This run uses the IHP SG13G2 PDK with a modified .lib file. The gates' delay, capacitance and power values were changed, so the results differ from those of the original IHP SG13G2. The other PDK files (.lef, .gds, wire RC) are unchanged.

==> src/rtl/vec_cpu_pkg.sv <==
// Shared types and constants for the Vec_CPU control path.
package vec_cpu_pkg;

  // Lane count shared by the memory sequencer and the lane datapath.
  localparam int unsigned VEC_LANES = 4;

  typedef enum logic [1:0] {
    MEM_NONE   = 2'b00,
    MEM_SCALAR = 2'b01,
    MEM_VECTOR = 2'b10,
    MEM_RSVD   = 2'b11
  } mem_op_e;

  typedef enum logic [1:0] {
    IDLE   = 2'b00,
    ACCESS = 2'b01,
    DONE   = 2'b10
  } pmc_state_e;

endpackage

==> src/rtl/pipe_mem_ctrl.sv <==
// Pipeline stall/flush control and lane-serial sequencing of EX memory ops
// onto a single-element memory port.
module pipe_mem_ctrl
  import vec_cpu_pkg::*;
#(
  parameter int unsigned LANES = VEC_LANES,
  localparam int unsigned LW   = $clog2(LANES)
) (
  input  logic          clk,
  input  logic          rst_n,
  input  logic          ex_valid,
  input  logic [1:0]    ex_cl_mem_op,
  input  logic          ex_cl_mem_st,
  input  logic          branch_taken,
  input  logic          halt,
  input  logic          mem_ready,
  output logic          mem_req,
  output logic          mem_we,
  output logic [LW-1:0] mem_lane,
  output logic          ld_lane_we,
  output logic          en_pc,
  output logic          en_if_id,
  output logic          en_id_ex,
  output logic          en_ex_mem,
  output logic          clr_if_id,
  output logic          clr_id_ex,
  output logic          clr_ex_mem,
  output logic          busy
);

  pmc_state_e    state_q, state_d;
  logic [LW-1:0] lane_q, lane_d;

  mem_op_e       op;
  logic          mem_go;
  logic          flush;
  logic [LW-1:0] last;

  assign op     = mem_op_e'(ex_cl_mem_op);
  assign mem_go = ex_valid & ((op == MEM_SCALAR) | (op == MEM_VECTOR));
  assign flush  = ex_valid & branch_taken;
  assign last   = (op == MEM_VECTOR) ? LW'(LANES - 1) : '0;

  always_ff @(posedge clk or negedge rst_n) begin
    if (!rst_n) begin
      state_q <= IDLE;
      lane_q  <= '0;
    end else begin
      state_q <= state_d;
      lane_q  <= lane_d;
    end
  end

  always_comb begin
    state_d    = state_q;
    lane_d     = lane_q;
    mem_req    = 1'b0;
    mem_we     = 1'b0;
    mem_lane   = '0;
    ld_lane_we = 1'b0;
    en_pc      = 1'b0;
    en_if_id   = 1'b0;
    en_id_ex   = 1'b0;
    en_ex_mem  = 1'b0;
    clr_if_id  = 1'b0;
    clr_id_ex  = 1'b0;
    clr_ex_mem = 1'b0;
    busy       = (state_q != IDLE);

    unique case (state_q)
      IDLE: begin
        if (halt) begin
          // Full freeze: nothing moves, nothing is cleared.
        end else if (mem_go) begin
          clr_ex_mem = 1'b1;
          state_d    = ACCESS;
          lane_d     = '0;
        end else begin
          {en_pc, en_if_id, en_id_ex, en_ex_mem} = 4'hF;
          clr_if_id = flush;
          clr_id_ex = flush;
        end
      end
      ACCESS: begin
        clr_ex_mem = 1'b1;
        mem_req    = 1'b1;
        mem_we     = ex_cl_mem_st;
        mem_lane   = lane_q;
        if (mem_ready) begin
          ld_lane_we = ~ex_cl_mem_st;
          if (lane_q == last) state_d = DONE;
          else                lane_d  = lane_q + 1'b1;
        end
      end
      DONE: begin
        // Deferred branch flush lands here since EX was held during the op.
        {en_pc, en_if_id, en_id_ex, en_ex_mem} = 4'hF;
        clr_if_id = flush;
        clr_id_ex = flush;
        state_d   = IDLE;
        lane_d    = '0;
      end
      default: begin
        state_d = IDLE;
        lane_d  = '0;
      end
    endcase

    // Outputs are forced low while reset is held, regardless of inputs.
    if (!rst_n) begin
      mem_req    = 1'b0;
      mem_we     = 1'b0;
      mem_lane   = '0;
      ld_lane_we = 1'b0;
      en_pc      = 1'b0;
      en_if_id   = 1'b0;
      en_id_ex   = 1'b0;
      en_ex_mem  = 1'b0;
      clr_if_id  = 1'b0;
      clr_id_ex  = 1'b0;
      clr_ex_mem = 1'b0;
      busy       = 1'b0;
    end
  end

endmodule

==> config.mk <==
export PLATFORM = ihp-sg13g2
export DESIGN_NAME = pipe_mem_ctrl
export DESIGN_NICKNAME = d
export VERILOG_FILES = /design/src/rtl/vec_cpu_pkg.sv /design/src/rtl/pipe_mem_ctrl.sv
export SDC_FILE = /design/constraint.sdc
export NUM_CORES = 1
export LEC_CHECK = 0
export ABC_AREA = 1
export BUFFER_PORTS_ARGS = -buffer_cell sg13g2_buf_2
export CAP_MARGIN = 40
export CELL_PAD_IN_SITES_DETAIL_PLACEMENT = 0
export CELL_PAD_IN_SITES_GLOBAL_PLACEMENT = 2
export CORE_AREA = 22 22 85 88
export CTS_CLUSTER_DIAMETER = 150
export DETAILED_ROUTE_END_ITERATION = 10
export DIE_AREA = 0 0 107 110
export GPL_TIMING_DRIVEN = 1
export HOLD_SLACK_MARGIN = 0.03
export LIB_FILES = /design/modified/sg13g2_stdcell_typ_1p20V_25C.lib
export MAX_ROUTING_LAYER = Metal4
export PLACE_DENSITY_LB_ADDON = 0.1
export SYNTH_ARGS = -nofsm -noshare
export SYNTH_HDL_FRONTEND = slang
export SYNTH_SLANG_ARGS = --single-unit
==> constraint.sdc <==
create_clock -name clk -period 2.15 [get_ports clk]
set_clock_uncertainty 0.2 [all_clocks]
set_input_delay 0.1075 -clock clk [delete_from_list [all_inputs] [get_ports clk]]
set_output_delay 0.1075 -clock clk [all_outputs]
set_load 0.03 [all_outputs]
==> ihp-sg13g2_excerpts/config.mk <==
# Some lines of ihp-sg13g2/config.mk
# A value set with ?= is a default, which the design's own settings replace.
export DONT_USE_CELLS += \
sg13g2_lgcp_1 \
sg13g2_sighold \
sg13g2_slgcp_1 \
sg13g2_dfrbp_2
export MIN_ROUTING_LAYER    ?= Metal2
export MAX_ROUTING_LAYER    ?= Metal5
==> ihp-sg13g2_excerpts/tech.lef <==
# Some lines of ihp-sg13g2/lef/sg13g2_tech.lef
LAYER Metal1
  TYPE ROUTING ;
  DIRECTION HORIZONTAL ;
  PITCH 0.42 ;
  WIDTH 0.16 ;
END Metal1
LAYER Metal2
  TYPE ROUTING ;
  DIRECTION VERTICAL ;
  PITCH 0.48 ;
  WIDTH 0.20 ;
END Metal2
LAYER Metal3
  TYPE ROUTING ;
  DIRECTION HORIZONTAL ;
  PITCH 0.42 ;
  WIDTH 0.20 ;
END Metal3
LAYER Metal4
  TYPE ROUTING ;
  DIRECTION VERTICAL ;
  PITCH 0.48 ;
  WIDTH 0.20 ;
END Metal4
LAYER Metal5
  TYPE ROUTING ;
  DIRECTION HORIZONTAL ;
  PITCH 0.42 ;
  WIDTH 0.20 ;
END Metal5
# Some lines of ihp-sg13g2/lef/sg13g2_stdcell.lef
SITE CoreSite
  CLASS CORE ;
  SIZE 0.48 BY 3.78 ;
END CoreSite
==> ihp-sg13g2_excerpts/setRC.tcl <==
# Some lines of ihp-sg13g2/setRC.tcl
# Resistance in kohm and capacitance in pF, per um of wire. Final timing uses extracted values instead.
set_layer_rc -layer Metal2 -resistance 2.53519E-03 -capacitance 1.69121E-04
set_layer_rc -layer Metal3 -resistance 1.54329E-03 -capacitance 1.82832E-04
set_layer_rc -layer Metal4 -resistance 6.31424E-04 -capacitance 1.66454E-04
set_layer_rc -layer Metal5 -resistance 6.84051E-04 -capacitance 8.57431E-05
set_wire_rc -signal -resistance 2.07259E-03 -capacitance 1.73072E-04
set_wire_rc -clock -resistance 2.48603E-03 -capacitance 1.44812E-04
==> ihp-sg13g2_excerpts/modified/cells.lib <==
/* modified .lib: these are not the original PDK's values */
/* Excerpt of the modified library that the flow read. Cells: for some kinds of gate, the type with
   the most total area after synthesis of the first run. Some cells of the worst setup path after
   synthesis of the first run are included. Some of that path's arcs have their delay table, with
   only the index points near the path's slews and loads. The other tables are samples, cut to their
   first index points. Everything else is left out. */
/* /design/modified/sg13g2_stdcell_typ_1p20V_25C.lib (modified) */
library (sg13g2_stdcell_typ_1p20V_25C) {
  delay_model : table_lookup;
  capacitive_load_unit (1,pf);
  leakage_power_unit : "1pW";
  time_unit : "1ns";
  voltage_unit : "1V";
  nom_voltage : 1.2;
  power_lut_template (POWER_7x7ds1) {
    variable_1 : input_transition_time;
    variable_2 : total_output_net_capacitance;
  }
  lu_table_template (TIMING_DELAY_7x7ds1) {
    variable_1 : input_net_transition;
    variable_2 : total_output_net_capacitance;
  }
  power_lut_template (passive_POWER_7x1ds1) {
    variable_1 : input_transition_time;
  }
  cell (sg13g2_a21oi_1) {
    area : 9.072;
    cell_leakage_power : 66.3967;
    pin (Y) {
      direction : "output";
      function : "!((A1*A2)+B1)";
      timing () {
        related_pin : "A1";
        timing_sense : negative_unate;
        timing_type : combinational;
        cell_rise (TIMING_DELAY_7x7ds1) {
          index_1 ("0.0186, 0.0966, 0.174");
          index_2 ("0.001, 0.0234");
          values ( \
            "0.055354, 0.21087", \
            "0.0857244, 0.249171", \
            "0.102349, 0.281373" \
          );
        }
      }
    }
    pin (A1) {
      direction : "input";
      capacitance : 0.00286322;
    }
    pin (A2) {
      direction : "input";
      capacitance : 0.00289702;
    }
    pin (B1) {
      direction : "input";
      capacitance : 0.00273438;
    }
  }
  cell (sg13g2_buf_1) {
    area : 7.2576;
    cell_leakage_power : 99.2853;
    pin (X) {
      direction : "output";
      function : "A";
      timing () {
        related_pin : "A";
        timing_sense : positive_unate;
        timing_type : combinational;
        cell_rise (TIMING_DELAY_7x7ds1) {
          index_1 ("0.3294, 0.6408");
          index_2 ("0.001, 0.0234, 0.039");
          values ( \
            "0.166135, 0.25338, 0.307732", \
            "0.21507, 0.31126, 0.365146" \
          );
        }
      }
    }
    pin (A) {
      direction : "input";
      capacitance : 0.00239919;
    }
  }
  cell (sg13g2_dfrbpq_1) {
    area : 48.9888;
    cell_leakage_power : 449.254;
    pin (Q) {
      direction : "output";
      function : "IQ";
      timing () {
        related_pin : "CLK";
        timing_sense : non_unate;
        timing_type : rising_edge;
        cell_rise (TIMING_DELAY_7x7ds1) {
          index_1 ("0.0186, 0.0966");
          index_2 ("0.001, 0.0234");
          values ( \
            "0.192264, 0.272514", \
            "0.238476, 0.319433" \
          );
        }
      }
    }
    pin (CLK) {
      direction : "input";
      capacitance : 0.00337901;
      internal_power () {
        rise_power (passive_POWER_7x1ds1) {
          index_1 ("0.0186, 0.0966, 0.174");
          values ( \
            "0.0086165, 0.00831519, 0.00833578" \
          );
        }
      }
    }
    pin (D) {
      direction : "input";
      capacitance : 0.00173194;
    }
    pin (RESET_B) {
      direction : "input";
      capacitance : 0.00620573;
    }
    ff (IQ,IQN) {
      clear : "RESET_B'";
      clocked_on : "CLK";
      next_state : "D";
    }
  }
  cell (sg13g2_inv_1) {
    area : 5.4432;
    cell_leakage_power : 71.1936;
    pin (Y) {
      direction : "output";
      function : "!(A)";
      timing () {
        related_pin : "A";
        timing_sense : negative_unate;
        timing_type : combinational;
        cell_rise (TIMING_DELAY_7x7ds1) {
          index_1 ("0.0186, 0.0966");
          index_2 ("0.001, 0.0234");
          values ( \
            "0.0228268, 0.0942356", \
            "0.0442151, 0.141391" \
          );
        }
      }
    }
    pin (A) {
      direction : "input";
      capacitance : 0.00266673;
    }
  }
  cell (sg13g2_nand2_1) {
    area : 7.2576;
    cell_leakage_power : 89.3702;
    pin (Y) {
      direction : "output";
      function : "!(A*B)";
      timing () {
        related_pin : "A";
        timing_sense : negative_unate;
        timing_type : combinational;
        cell_fall (TIMING_DELAY_7x7ds1) {
          index_1 ("0.0186, 0.0966, 0.174");
          index_2 ("0.001, 0.0234, 0.039");
          values ( \
            "0.0331642, 0.136556, 0.206671", \
            "0.0582243, 0.182159, 0.253195", \
            "0.07235, 0.221318, 0.297209" \
          );
        }
      }
      internal_power () {
        related_pin : "B";
        rise_power (POWER_7x7ds1) {
          index_1 ("0.0186, 0.0966, 0.174");
          index_2 ("0.001, 0.0234");
          values ( \
            "0.00180306, 0.00193944", \
            "0.00166205, 0.00181361", \
            "0.00176959, 0.00175661" \
          );
        }
      }
    }
    pin (A) {
      direction : "input";
      capacitance : 0.00282821;
    }
    pin (B) {
      direction : "input";
      capacitance : 0.00291856;
    }
  }
  cell (sg13g2_nor2_1) {
    area : 7.2576;
    cell_leakage_power : 53.071;
    pin (Y) {
      direction : "output";
      function : "!(A+B)";
      internal_power () {
        related_pin : "B";
        rise_power (POWER_7x7ds1) {
          index_1 ("0.0186, 0.0966");
          index_2 ("0.001, 0.0234");
          values ( \
            "0.00178203, 0.00211535", \
            "0.00171549, 0.00191327" \
          );
        }
      }
    }
    pin (A) {
      direction : "input";
      capacitance : 0.0040441;
    }
    pin (B) {
      direction : "input";
      capacitance : 0.00388235;
    }
  }
  cell (sg13g2_nor3_1) {
    area : 9.072;
    pin (Y) {
      direction : "output";
      function : "!(A+B+C)";
      timing () {
        related_pin : "C";
        timing_sense : negative_unate;
        timing_type : combinational;
        cell_rise (TIMING_DELAY_7x7ds1) {
          index_1 ("0.0186, 0.0966, 0.174");
          index_2 ("0.0234, 0.039");
          values ( \
            "0.214959, 0.329714", \
            "0.239669, 0.354875", \
            "0.265143, 0.380087" \
          );
        }
      }
    }
    pin (A) {
      direction : "input";
      capacitance : 0.0040046;
    }
    pin (B) {
      direction : "input";
      capacitance : 0.00401961;
    }
    pin (C) {
      direction : "input";
      capacitance : 0.00385535;
    }
  }
  cell (sg13g2_o21ai_1) {
    area : 9.072;
    cell_leakage_power : 100.046;
    pin (Y) {
      direction : "output";
      function : "!((A1+A2)*B1)";
      timing () {
        related_pin : "A2";
        timing_sense : negative_unate;
        timing_type : combinational;
        cell_rise (TIMING_DELAY_7x7ds1) {
          index_1 ("0.0186, 0.0966");
          index_2 ("0.001, 0.0234");
          values ( \
            "0.0625777, 0.231509", \
            "0.0940502, 0.269631" \
          );
        }
      }
    }
    pin (A1) {
      direction : "input";
      capacitance : 0.00320297;
    }
    pin (A2) {
      direction : "input";
      capacitance : 0.00317357;
    }
    pin (B1) {
      direction : "input";
      capacitance : 0.00304915;
    }
  }
  cell (sg13g2_xnor2_1) {
    area : 14.5152;
    cell_leakage_power : 163.604;
    pin (Y) {
      direction : "output";
      function : "!(A^B)";
      timing () {
        related_pin : "A";
        timing_sense : non_unate;
        timing_type : combinational;
        cell_rise (TIMING_DELAY_7x7ds1) {
          index_1 ("0.0186, 0.0966");
          index_2 ("0.001, 0.0234, 0.039");
          values ( \
            "0.0500444, 0.171502, 0.254239", \
            "0.0753828, 0.201096, 0.284169" \
          );
        }
      }
    }
    pin (A) {
      direction : "input";
      capacitance : 0.00517205;
    }
    pin (B) {
      direction : "input";
      capacitance : 0.00468125;
    }
  }
}
# results with the modified .lib
== Cells and area after synthesis of the first run, for the excerpt's cell types ==
Instances and area
  dfrbpq_1: count 4, area of all instances 196.0 µm²
  nand2_1: count 10, area of all instances 72.6 µm²
  nor2_1: count 10, area of all instances 72.6 µm²
  inv_1: count 9, area of all instances 49.0 µm²
  buf_1: count 4, area of all instances 29.0 µm²
  nor3_1: count 3, area of all instances 27.2 µm²
  xnor2_1: count 1, area of all instances 14.5 µm²
  a21oi_1: count 1, area of all instances 9.1 µm²
  o21ai_1: count 1, area of all instances 9.1 µm²
  types not in the excerpt (7): count 13, area of all instances 147.0 µm²
  all cells: count 56, area of all instances 626.0 µm²

== Slew, load and delay along the worst setup path after synthesis of the first run ==
Ideal clock, no wire load.
Start of the path
  path kind: in2out
  arrival at the input port: 0.1075 ns
Arcs
  xnor2_1: timing arc A -> Y, edge in and out fall -> rise, slew at the input 0.0000 ns, load capacitance 0.0116 pF, cell delay 0.1011 ns, arrival at the output 0.2086 ns
  nor2_1: timing arc B -> Y, edge in and out rise -> fall, slew at the input 0.1138 ns, load capacitance 0.0030 pF, cell delay 0.0445 ns, arrival at the output 0.2531 ns
  o21ai_1: timing arc A2 -> Y, edge in and out fall -> rise, slew at the input 0.0293 ns, load capacitance 0.0029 pF, cell delay 0.0811 ns, arrival at the output 0.3342 ns
  nand2_1: timing arc A -> Y, edge in and out rise -> fall, slew at the input 0.0714 ns, load capacitance 0.0075 pF, cell delay 0.0844 ns, arrival at the output 0.4186 ns
  nor3_1: timing arc C -> Y, edge in and out fall -> rise, slew at the input 0.0692 ns, load capacitance 0.0324 pF, cell delay 0.2976 ns, arrival at the output 0.7162 ns
  buf_1: timing arc A -> X, edge in and out rise -> rise, slew at the input 0.3632 ns, load capacitance 0.0300 pF, cell delay 0.2826 ns, arrival at the output 0.9988 ns
At the end point
  arrival time: 0.9988 ns
  data required time: 1.8425 ns
  setup slack: 0.8437 ns

# results with the modified .lib
==> results of run 1 <==
## cells in the final DEF, fill, tap and decap left out
cell type and n:
dlygate4sd3_1 1, nor2_1 10, dfrbpq_1 4, o21ai_1 1
nand3b_1 1, nor3_2 2, nand3_1 2, a21oi_1 1
inv_1 9, buf_2 24, nand2_2 1, nor2b_2 1
nand2_1 10, nor2b_1 5, xnor2_1 1, nor3_1 3
xor2_1 1
## cell families (layout without fill, tap and decap cells)
logic type / Yosys count / after routing / synth area share (%)
flip-flops: 4 / 4 / 31.3
AND/OR/NAND/NOR: 35 / 35 / 48.7
buffers and inverters: 13 / 34 / 12.5
AO/OA/AOI/OAI: 2 / 2 / 2.90
XOR/XNOR: 2 / 2 / 4.64
## where the power goes
| group | switching, mW | internal, mW |
|---|---|---|
| Combinational | 0.0993 | 0.0575 |
| Sequential | 0.0117 | 0.0980 |
| Clock | 0.0201 | 0.0277 |
## cell type report
type                            count  area share [%]
Clock buffer                        3            3.28
Sequential cell                     4            23.6
Multi-Input combinational cell     39            42.4
Timing Repair Buffer               22            24.9
Inverter                            9            5.90
## how the worst max path moves through the flow
| stage | endpoint | slack (ns) |
|---|---|---|
| final | ld_lane_we | 0.59 |
| after detailed placement | en_pc | 0.94 |
| after floorplan | clr_if_id | 0.84 |
| after CTS | ld_lane_we | 0.82 |
| after global placement | en_ex_mem | 0.95 |
| after global routing | ld_lane_we | 0.48 |
## critical path, stage by stage
cell and delay (ns):
dlygate4sd3_1 0.43, buf_2 0.17, nand2_1 0.11, nor2_1 0.08
inv_1 0.10, nor3_1 0.08, buf_2 0.17
## flip-flops by register name (all words and copies together) (netlist names)
name and cells:
lane_q 2, state_q 2
## stage by stage
| stage | hold WS (ns) | util (%) |
|---|---|---|
| floorplan | 0.0268 | - |
| global placement | 0.220 | 19.5 |
| detailed placement | 0.200 | 19.5 |
| CTS | 0.0366 | 20.2 |
| global route | 0.0598 | 20.6 |
| finish | 0.0352 | 20.6 |
## layer usage
layer	wire length (um)	vias to the layer above	track usage (%)
Metal1	-	212	-
Metal2	1020	135	5.39
Metal3	599	2	2.87
Metal4	7	0	0
Metal5	0	-	-
==> flow_metrics.py, run 1 <==
metrics = {
    "floorplanning": {
        "die_y_um": 110,
        "io_pins": 22,
        "initial_core_util_pct": 15.5,
        "core_region_area_sq_um": 4040,
        "row_count": 17,
        "nWellTaps": 0,
        "die-width_um": 107,
        "fp.dieArea_sq_um": 11800,
    },
    "cts": {
        "clock_path_buffers": 2,
        "cts_tree": "done",
        "htreeDepth": 1,
        "worstSkewPairLatency_ns": 0.18,
        "post_cts_resized": 0,
        "clockRootBuffer": "buf_2",
        "numCtsBuffers": 3,
        "cts.reportedPaths.clkPinSlew_ns": 0.04,
        "clock_sinks": 4,
        "cts_hold_buf": 0,
        "postCtsSetupBuffers": 0,
    },
    "sta": {
        "finalCritPeriodShare_pct": 72.5,
        "worst_slew_pin_slew_ns": 0.146,
        "fmax_mhz": 641,
        "hold_viol_final": 0,
        "fanout_violations": 0,
        "fin_crit_ns": 1.56,
        "maxSlewViolCount": 0,
        "setup_violations": 0,
        "relSlewSlack_pct": 94.2,
        "setup_slack_ns": 0.591,
        "setup_tns_ns": 0,
        "grt_setup_unrepaired": "false",
    },
    "synth": {
        "synth_top_area_cell": "dfrbpq_1",
        "synth_ff_type": "dfrbpq_1",
        "synthTopCellsByCount": "nand2_1 (10), nor2_1 (10), inv_1 (9), nor2b_1 (5)",
        "synthCells": 56,
        "netlist_area_sq_um": 626,
        "ys_top_cells_by_area": "dfrbpq_1 (31%), nand2_1 (12%), nor2_1 (12%), inv_1 (7.8%), nor2b_1 (7.2%)",
        "ys_ff_latch": 4,
        "ys_seq_area_share_pct": 31.3,
        "ys_warn_count": 1,
        "avgSynthCellArea_sq_um": 11.2,
        "synth_cell_types": 16,
        "synth.net_count": 65,
        "synth_top_area_share_pct": 31.3,
    },
    "run": {
        "drv_cap": 0,
    },
    "critical_path": {
        "startpoint_type": "primary input",
        "r2r_slack_ns": 1.02,
        "end_kind": "output pin",
        "r2r_cells": 7,
        "worstPathRequired_ns": 1.84,
        "cp.arrival_ns": 1.25,
        "startpoint": "rst_n",
        "reg2reg_from": "state_q[0]",
        "r2r_end": "lane_q[1]",
        "criticalPathCategory": "in2out",
        "critical_path.max_fanout": 7,
    },
    "cells_and_area": {
        "fill_cells": 319,
        "layout-drive-gt1-share_pct": 36.4,
        "antenna_cells": 0,
        "nets": 88,
        "final_area_sq_um": 831,
        "multi_input_area_sq_um": 352,
        "fin_cells": 77,
        "area_growth_syn_to_layout_pct": 32.8,
        "seqCellArea_sq_um": 196,
    },
    "power": {
        "leakagePower_nw": 164,
        "power.density_nw_per_um2": 378,
        "power_mw": 0.314,
        "peakVddDrop_v": 0.00116,
    },
    "grt": {
        "grt_usage_pct": 2.76,
        "grt_max_degree": 8,
        "antenna_found_initial": 0,
        "grt_pass1_vias": 370,
        "grt_overflow": 0,
        "grt_pass1_wl_um": 2350,
    },
    "detailed_routing": {
        "detail_route.wl_per_cell_um": 21.1,
        "drtAntennaViolNets": 0,
        "drt-total-wl_um": 1620,
        "drtIter0Drc": 10,
        "dr_total_vias": 349,
        "drcViolationCount": 0,
        "via_per_inst": 4.53,
        "first_pass_iters": 4,
    },
    "place": {
        "dp_hpwl_um": 1440,
        "portBuffers": 21,
        "place_congestion": 0.553,
        "dp.cells": 73,
        "place_area_sq_um": 787,
        "dpl_worst_slack_ns": 0.938,
    },
    "worst_hold_path": {
        "hold_depth": 4,
        "hp-class": "in2reg",
        "holdPathEnd": "state_q[0]",
        "hp-start": "halt",
    },
    "outcome": {
        "status": "finished clean",
    },
}
Power figures use the tool's default switching activity.
==> run 2, diff against run 1 <==
==> constraint.sdc (replaced) <==
create_clock -name clk -period 1.55 [get_ports clk]
set_clock_uncertainty 0.2 [all_clocks]
set_input_delay 0.0775 -clock clk [delete_from_list [all_inputs] [get_ports clk]]
set_output_delay 0.0775 -clock clk [all_outputs]
set_load 0.03 [all_outputs]
# results with the modified .lib
==> run 2 against run 1 <==
Against the previous run: sequential share of layout area is 0.45 points lower; total power is 40% higher; core utilization is 0.40 points higher; combinational power is 42% higher; final area is 2.0% higher; final cell count is 1.3% higher; via count is 5.7% higher; global-route usage is 0.21 points higher; non-clock buffer count is 1 higher; critical path depth is 1 lower; sequential power is 38% higher; register-to-register slack worse by 0.60 ns; critical path type unchanged.
==> flow_metrics.py, run 2 (same netlist as run 1, synthesis figures left out) <==
metrics = {
    "outcome": {
        "status": "finished clean",
    },
    "cells_and_area": {
        "fill_cells": 323,
        "mostFrequentLayoutCells": "buf_2 (24), nand2_1 (10), nor2_1 (10), inv_1 (9), nor2b_1 (5)",
        "reg_top3": "lane_q: 2 flops, state_q: 2 flops",
        "nets": 89,
        "area_growth_syn_to_layout_pct": 35.4,
        "antenna_cells": 0,
        "final_common_cell": "buf_2",
        "layout-drive-gt1-share_pct": 35.9,
    },
    "cts": {
        "clock_sinks": 4,
        "clockRootBuffer": "buf_2",
        "htreeDepth": 1,
        "cts.reportedPaths.clkPinSlew_ns": 0.04,
        "numCtsBuffers": 3,
        "clock_path_buffers": 2,
        "cts_tree": "done",
        "postCtsSetupBuffers": 0,
        "worstSkewPairLatency_ns": 0.17,
    },
    "critical_path": {
        "r2r_cells": 7,
        "critPathMaxStageDelay_ns": 0.45,
        "criticalPathCategory": "in2out",
        "critical_path.max_fanout": 2,
        "cp_num_buf_inv": 3,
        "reg2reg_from": "state_q[0]",
        "r2r_slack_ns": 0.42,
        "startpoint_type": "primary input",
        "end_kind": "output pin",
        "r2r_end": "lane_q[0]",
        "path_delay_family": "buffers and inverters",
        "cp.arrival_ns": 1.16,
        "crit_slowest_cell": "dlygate4sd3_1",
        "worstPathRequired_ns": 1.27,
        "crit_path_frequent_cell": "buf_2",
        "crit_chain": "dlygate4sd3_1, buf_2, o21ai_1, nand2_1, nor3_1, buf_2",
    },
    "detailed_routing": {
        "route.metal3.wl_um": 613,
        "topRoutingLayerUsed": "Metal3",
        "drtAntennaViolNets": 0,
        "first_pass_iters": 3,
        "wl_metal2_um": 1050,
        "drcViolationCount": 0,
        "drt-total-wl_um": 1660,
        "detail_route.wl_per_cell_um": 21.3,
        "dr_total_vias": 369,
        "drtIter0Drc": 10,
        "dr_wl_metal4_um": 0,
        "via_per_inst": 4.73,
    },
    "floorplanning": {
        "core_region_area_sq_um": 4040,
        "fp.dieArea_sq_um": 11800,
        "die_y_um": 110,
        "die-width_um": 107,
        "nWellTaps": 0,
        "row_count": 17,
        "initial_core_util_pct": 15.5,
        "io_pins": 22,
    },
    "worst_hold_path": {
        "holdPathEnd": "state_q[0]",
        "hp-start": "mem_ready",
        "hp-class": "in2reg",
        "hold_depth": 4,
    },
    "sta": {
        "maxSlewViolCount": 0,
        "setup_violations": 0,
        "setup_tns_ns": 0,
        "worst_slew_pin_slew_ns": 0.168,
        "grt_setup_unrepaired": "false",
        "fin_crit_ns": 1.44,
        "fmax_mhz": 694,
        "fanout_violations": 0,
        "setup_slack_ns": 0.110,
        "relSlewSlack_pct": 93.3,
        "finalCritPeriodShare_pct": 92.9,
        "hold_viol_final": 0,
    },
    "grt": {
        "grt_overflow": 0,
        "antenna_found_initial": 0,
        "grt_usage_pct": 2.97,
        "grt_max_degree": 5,
        "grt_pass1_wl_um": 2600,
        "grt_pass1_vias": 385,
    },
    "run": {
        "drv_cap": 0,
    },
    "power": {
        "leakagePower_nw": 162,
        "power.density_nw_per_um2": 520,
        "peakVddDrop_v": 0.00261,
    },
    "place": {
        "place_congestion": 0.553,
        "dp_hpwl_um": 1490,
        "dpl_worst_slack_ns": 0.379,
        "portBuffers": 21,
    },
}
-- run 2: report_power, final --
part,total (mW),switching [mW],internal [mW]
Sequential,0.152,0.0158,0.136
Clock,0.0657,0.0271,0.0384
Combinational,0.223,0.142,0.0811
Total,0.441,0.185,0.256
-- run 2: what timing repair did --
action,CTS,global route
gates resized for setup,0,0
hold endpoints to repair,5,0
hold buffers,2,0
-- run 2: how the worst max path moves through the flow --
stage	start	end	slack, ns	cells after the start
finish	halt	clr_id_ex	0.11	6
global route	halt	en_ex_mem	0.02	6
CTS	halt	en_pc	0.08	6
detailed placement	ex_cl_mem_op[0]	en_pc	0.38	7
global placement	ex_cl_mem_op[0]	clr_if_id	0.38	7
floorplan	state_q[1]	clr_if_id	0.30	5
-- run 2: layout make-up --
type | instances | area [sq um] | area share (%)
multi-input cells | 39 | 352 | 41.5
flip-flops and latches | 4 | 196 | 23.1
inverters | 9 | 49.0 | 5.78
clock buffers | 3 | 27.2 | 3.21
repair buffers | 23 | 223 | 26.3
-- run 2: worst min-delay path, delay by kind of cell --
kind / cells / cell delay [ns]
simple gates: 2 / 0.15
buf+inv: 2 / 0.11
-- run 2: metrics by stage --
step                      hold slack, ns  cell area (sq um)  power (mW)  util [%]  std cells
final                             0.0269                847       0.441      21.0         78
after global routing              0.0894                847       0.481      21.0         78
after CTS                         0.0353                847       0.450      21.0         78
after detailed placement           0.191                787       0.381      19.5         73
after global placement             0.196                787       0.385      19.5         73
after floorplan                 -0.00318                626       0.312         -         56
-- run 2: per-layer routing --
layer | vias up | global-route usage (%)
Metal3 | 0 | 2.96
Metal5 | - | -
Metal1 | 215 | -
Metal4 | 0 | 0
Metal2 | 154 | 5.96
==> run 3, diff against run 2 <==
--- a/config.mk
+++ b/config.mk
@@ -18,7 +18,7 @@
 export HOLD_SLACK_MARGIN = 0.03
 export LIB_FILES = /design/modified/sg13g2_stdcell_typ_1p20V_25C.lib
 export MAX_ROUTING_LAYER = Metal4
-export PLACE_DENSITY_LB_ADDON = 0.1
+export PLACE_DENSITY_LB_ADDON = 0.15
 export SYNTH_ARGS = -nofsm -noshare
 export SYNTH_HDL_FRONTEND = slang
 export SYNTH_SLANG_ARGS = --single-unit
# results with the modified .lib
==> run 3 against run 2 <==
Against the previous run: count of clock-buffer cells in the layout unchanged; first-iteration DRC count stayed put; sequential power about the same; final cell count stayed put; maximum frequency increased by 0.43%; via count shrank 3.5%; total power is 0.23% lower; routed wire length down 2.2%; die area unchanged.
==> flow_metrics.py, run 3 (same netlist as run 1, synthesis figures left out) <==
metrics = {
    "detailed_routing": {
        "detail_route.wl_per_cell_um": 20.9,
        "dr_total_vias": 356,
        "route.metal3.wl_um": 684,
        "first_pass_iters": 2,
        "wl_metal2_um": 942,
        "drt-total-wl_um": 1630,
        "via_per_inst": 4.56,
        "drtIter0Drc": 10,
        "dr_wl_metal4_um": 0,
        "drtAntennaViolNets": 0,
        "drcViolationCount": 0,
    },
    "place": {
        "place_area_sq_um": 787,
        "dp_hpwl_um": 1440,
        "place_congestion": 0.553,
        "portBuffers": 21,
    },
    "sta": {
        "fmax_mhz": 697,
        "worst_slew_pin_slew_ns": 0.170,
        "fin_crit_ns": 1.43,
        "hold_viol_final": 0,
        "finalCritPeriodShare_pct": 92.5,
        "fanout_violations": 0,
        "setup_violations": 0,
        "setup_tns_ns": 0,
        "grt_setup_unrepaired": "false",
        "maxSlewViolCount": 0,
        "relSlewSlack_pct": 93.2,
    },
    "critical_path": {
        "cp.arrival_ns": 1.16,
        "startpoint_type": "primary input",
        "criticalPathCategory": "in2out",
        "worstPathRequired_ns": 1.27,
        "critical_path.max_fanout": 4,
        "end_kind": "output pin",
        "r2r_cells": 7,
        "r2r_end": "lane_q[1]",
        "reg2reg_from": "state_q[0]",
        "r2r_slack_ns": 0.42,
    },
    "grt": {
        "grt_overflow": 0,
        "antenna_found_initial": 0,
        "grt_usage_pct": 2.82,
        "grt_pass1_wl_um": 2420,
        "grt_pass1_vias": 393,
        "grt_max_degree": 5,
    },
    "worst_hold_path": {
        "hp-class": "in2reg",
        "hold_depth": 4,
        "holdPathEnd": "state_q[0]",
        "hp-start": "mem_ready",
    },
    "cts": {
        "numCtsBuffers": 3,
        "clock_sinks": 4,
        "post_cts_resized": 0,
        "worstSkewPairLatency_ns": 0.18,
        "clock_path_buffers": 2,
        "htreeDepth": 1,
        "cts.reportedPaths.clkPinSlew_ns": 0.04,
        "postCtsSetupBuffers": 0,
        "clockRootBuffer": "buf_2",
        "cts_tree": "done",
        "cts_hold_buf": 2,
    },
    "cells_and_area": {
        "final_common_cell": "buf_2",
        "area_growth_syn_to_layout_pct": 35.4,
        "multi_input_area_sq_um": 352,
        "layout-drive-gt1-share_pct": 35.9,
        "seqCellArea_sq_um": 196,
        "final_area_sq_um": 847,
        "nets": 89,
        "fill_cells": 313,
        "mostFrequentLayoutCells": "buf_2 (24), nand2_1 (10), nor2_1 (10), inv_1 (9), nor2b_1 (5)",
        "reg_top3": "lane_q: 2 flops, state_q: 2 flops",
        "antenna_cells": 0,
    },
    "floorplanning": {
        "die-width_um": 107,
        "row_count": 17,
        "nWellTaps": 0,
        "core_region_area_sq_um": 4040,
        "fp.dieArea_sq_um": 11800,
        "initial_core_util_pct": 15.5,
        "io_pins": 22,
        "die_y_um": 110,
    },
    "power": {
        "leakagePower_nw": 165,
        "clkPwrFrac_pct": 15.1,
        "power.density_nw_per_um2": 519,
        "power_frac_seq_pct": 34.5,
        "netSwitchingFraction_pct": 41.9,
        "peakVddDrop_v": 0.00246,
        "p_int_mw": 0.256,
        "switchingPower_mw": 0.184,
        "combPwrFrac_pct": 50.5,
    },
    "run": {
        "drv_cap": 0,
    },
    "outcome": {
        "status": "finished clean",
    },
}
-- run 3: cell counts in the layout (fill, tap and decap cells not counted) --
Identical to the previous run, type by type.
-- run 3: worst max-delay path by stage --
stage	startpoint	end	slack (ns)
detailed placement	ex_cl_mem_op[0]	en_pc	0.39
global placement	ex_cl_mem_op[0]	clr_id_ex	0.37
global route	halt	en_pc	0.03
floorplan	state_q[1]	clr_if_id	0.30
finish	halt	en_pc	0.12
CTS	halt	en_pc	0.09
-- run 3: final cells by class --
type / instances / share of cell area [%]
multi-input cells: 39 / 41.5
repair buffers: 23 / 26.3
clock buffers: 3 / 3.21
inverters: 9 / 5.78
flip-flops and latches: 4 / 23.1
-- run 3: worst max-delay path, cell delays in order --
cell           delay (ns)
dlygate4sd3_1        0.45
buf_2                0.11
o21ai_1              0.11
nand2_1              0.10
nor2_1               0.12
buf_2                0.19
-- run 3: metrics by stage --
stage	hold WS, ns	setup WS, ns	total power, mW	cells	utilization [%]
floorplan	-0.00318	0.299	0.312	56	-
CTS	0.0325	0.0936	0.451	78	21.0
detailed placement	0.194	0.386	0.380	73	19.5
global placement	0.189	0.367	0.383	73	19.5
finish	0.0300	0.116	0.440	78	21.0
global route	0.0931	0.0346	0.475	78	21.0
-- run 3: per-layer routing --
metal | vias up | share of wire, % | track usage, %
Metal1 | 214 | - | -
Metal2 | 142 | 58 | 5.35
Metal3 | 0 | 42 | 3.06
Metal4 | 0 | 0 | 0
Metal5 | - | 0 | -
-- run 3: power groups by stage --
stage          combinational, mW  sequential [mW]  clock, mW
3_5_place_dp               0.226            0.154          0
3_3_place_gp               0.229            0.154          0
2_1_floorplan              0.163            0.149          0
6_report                   0.222            0.152     0.0662
5_1_grt                    0.248            0.155     0.0728
4_1_cts                    0.230            0.153     0.0684
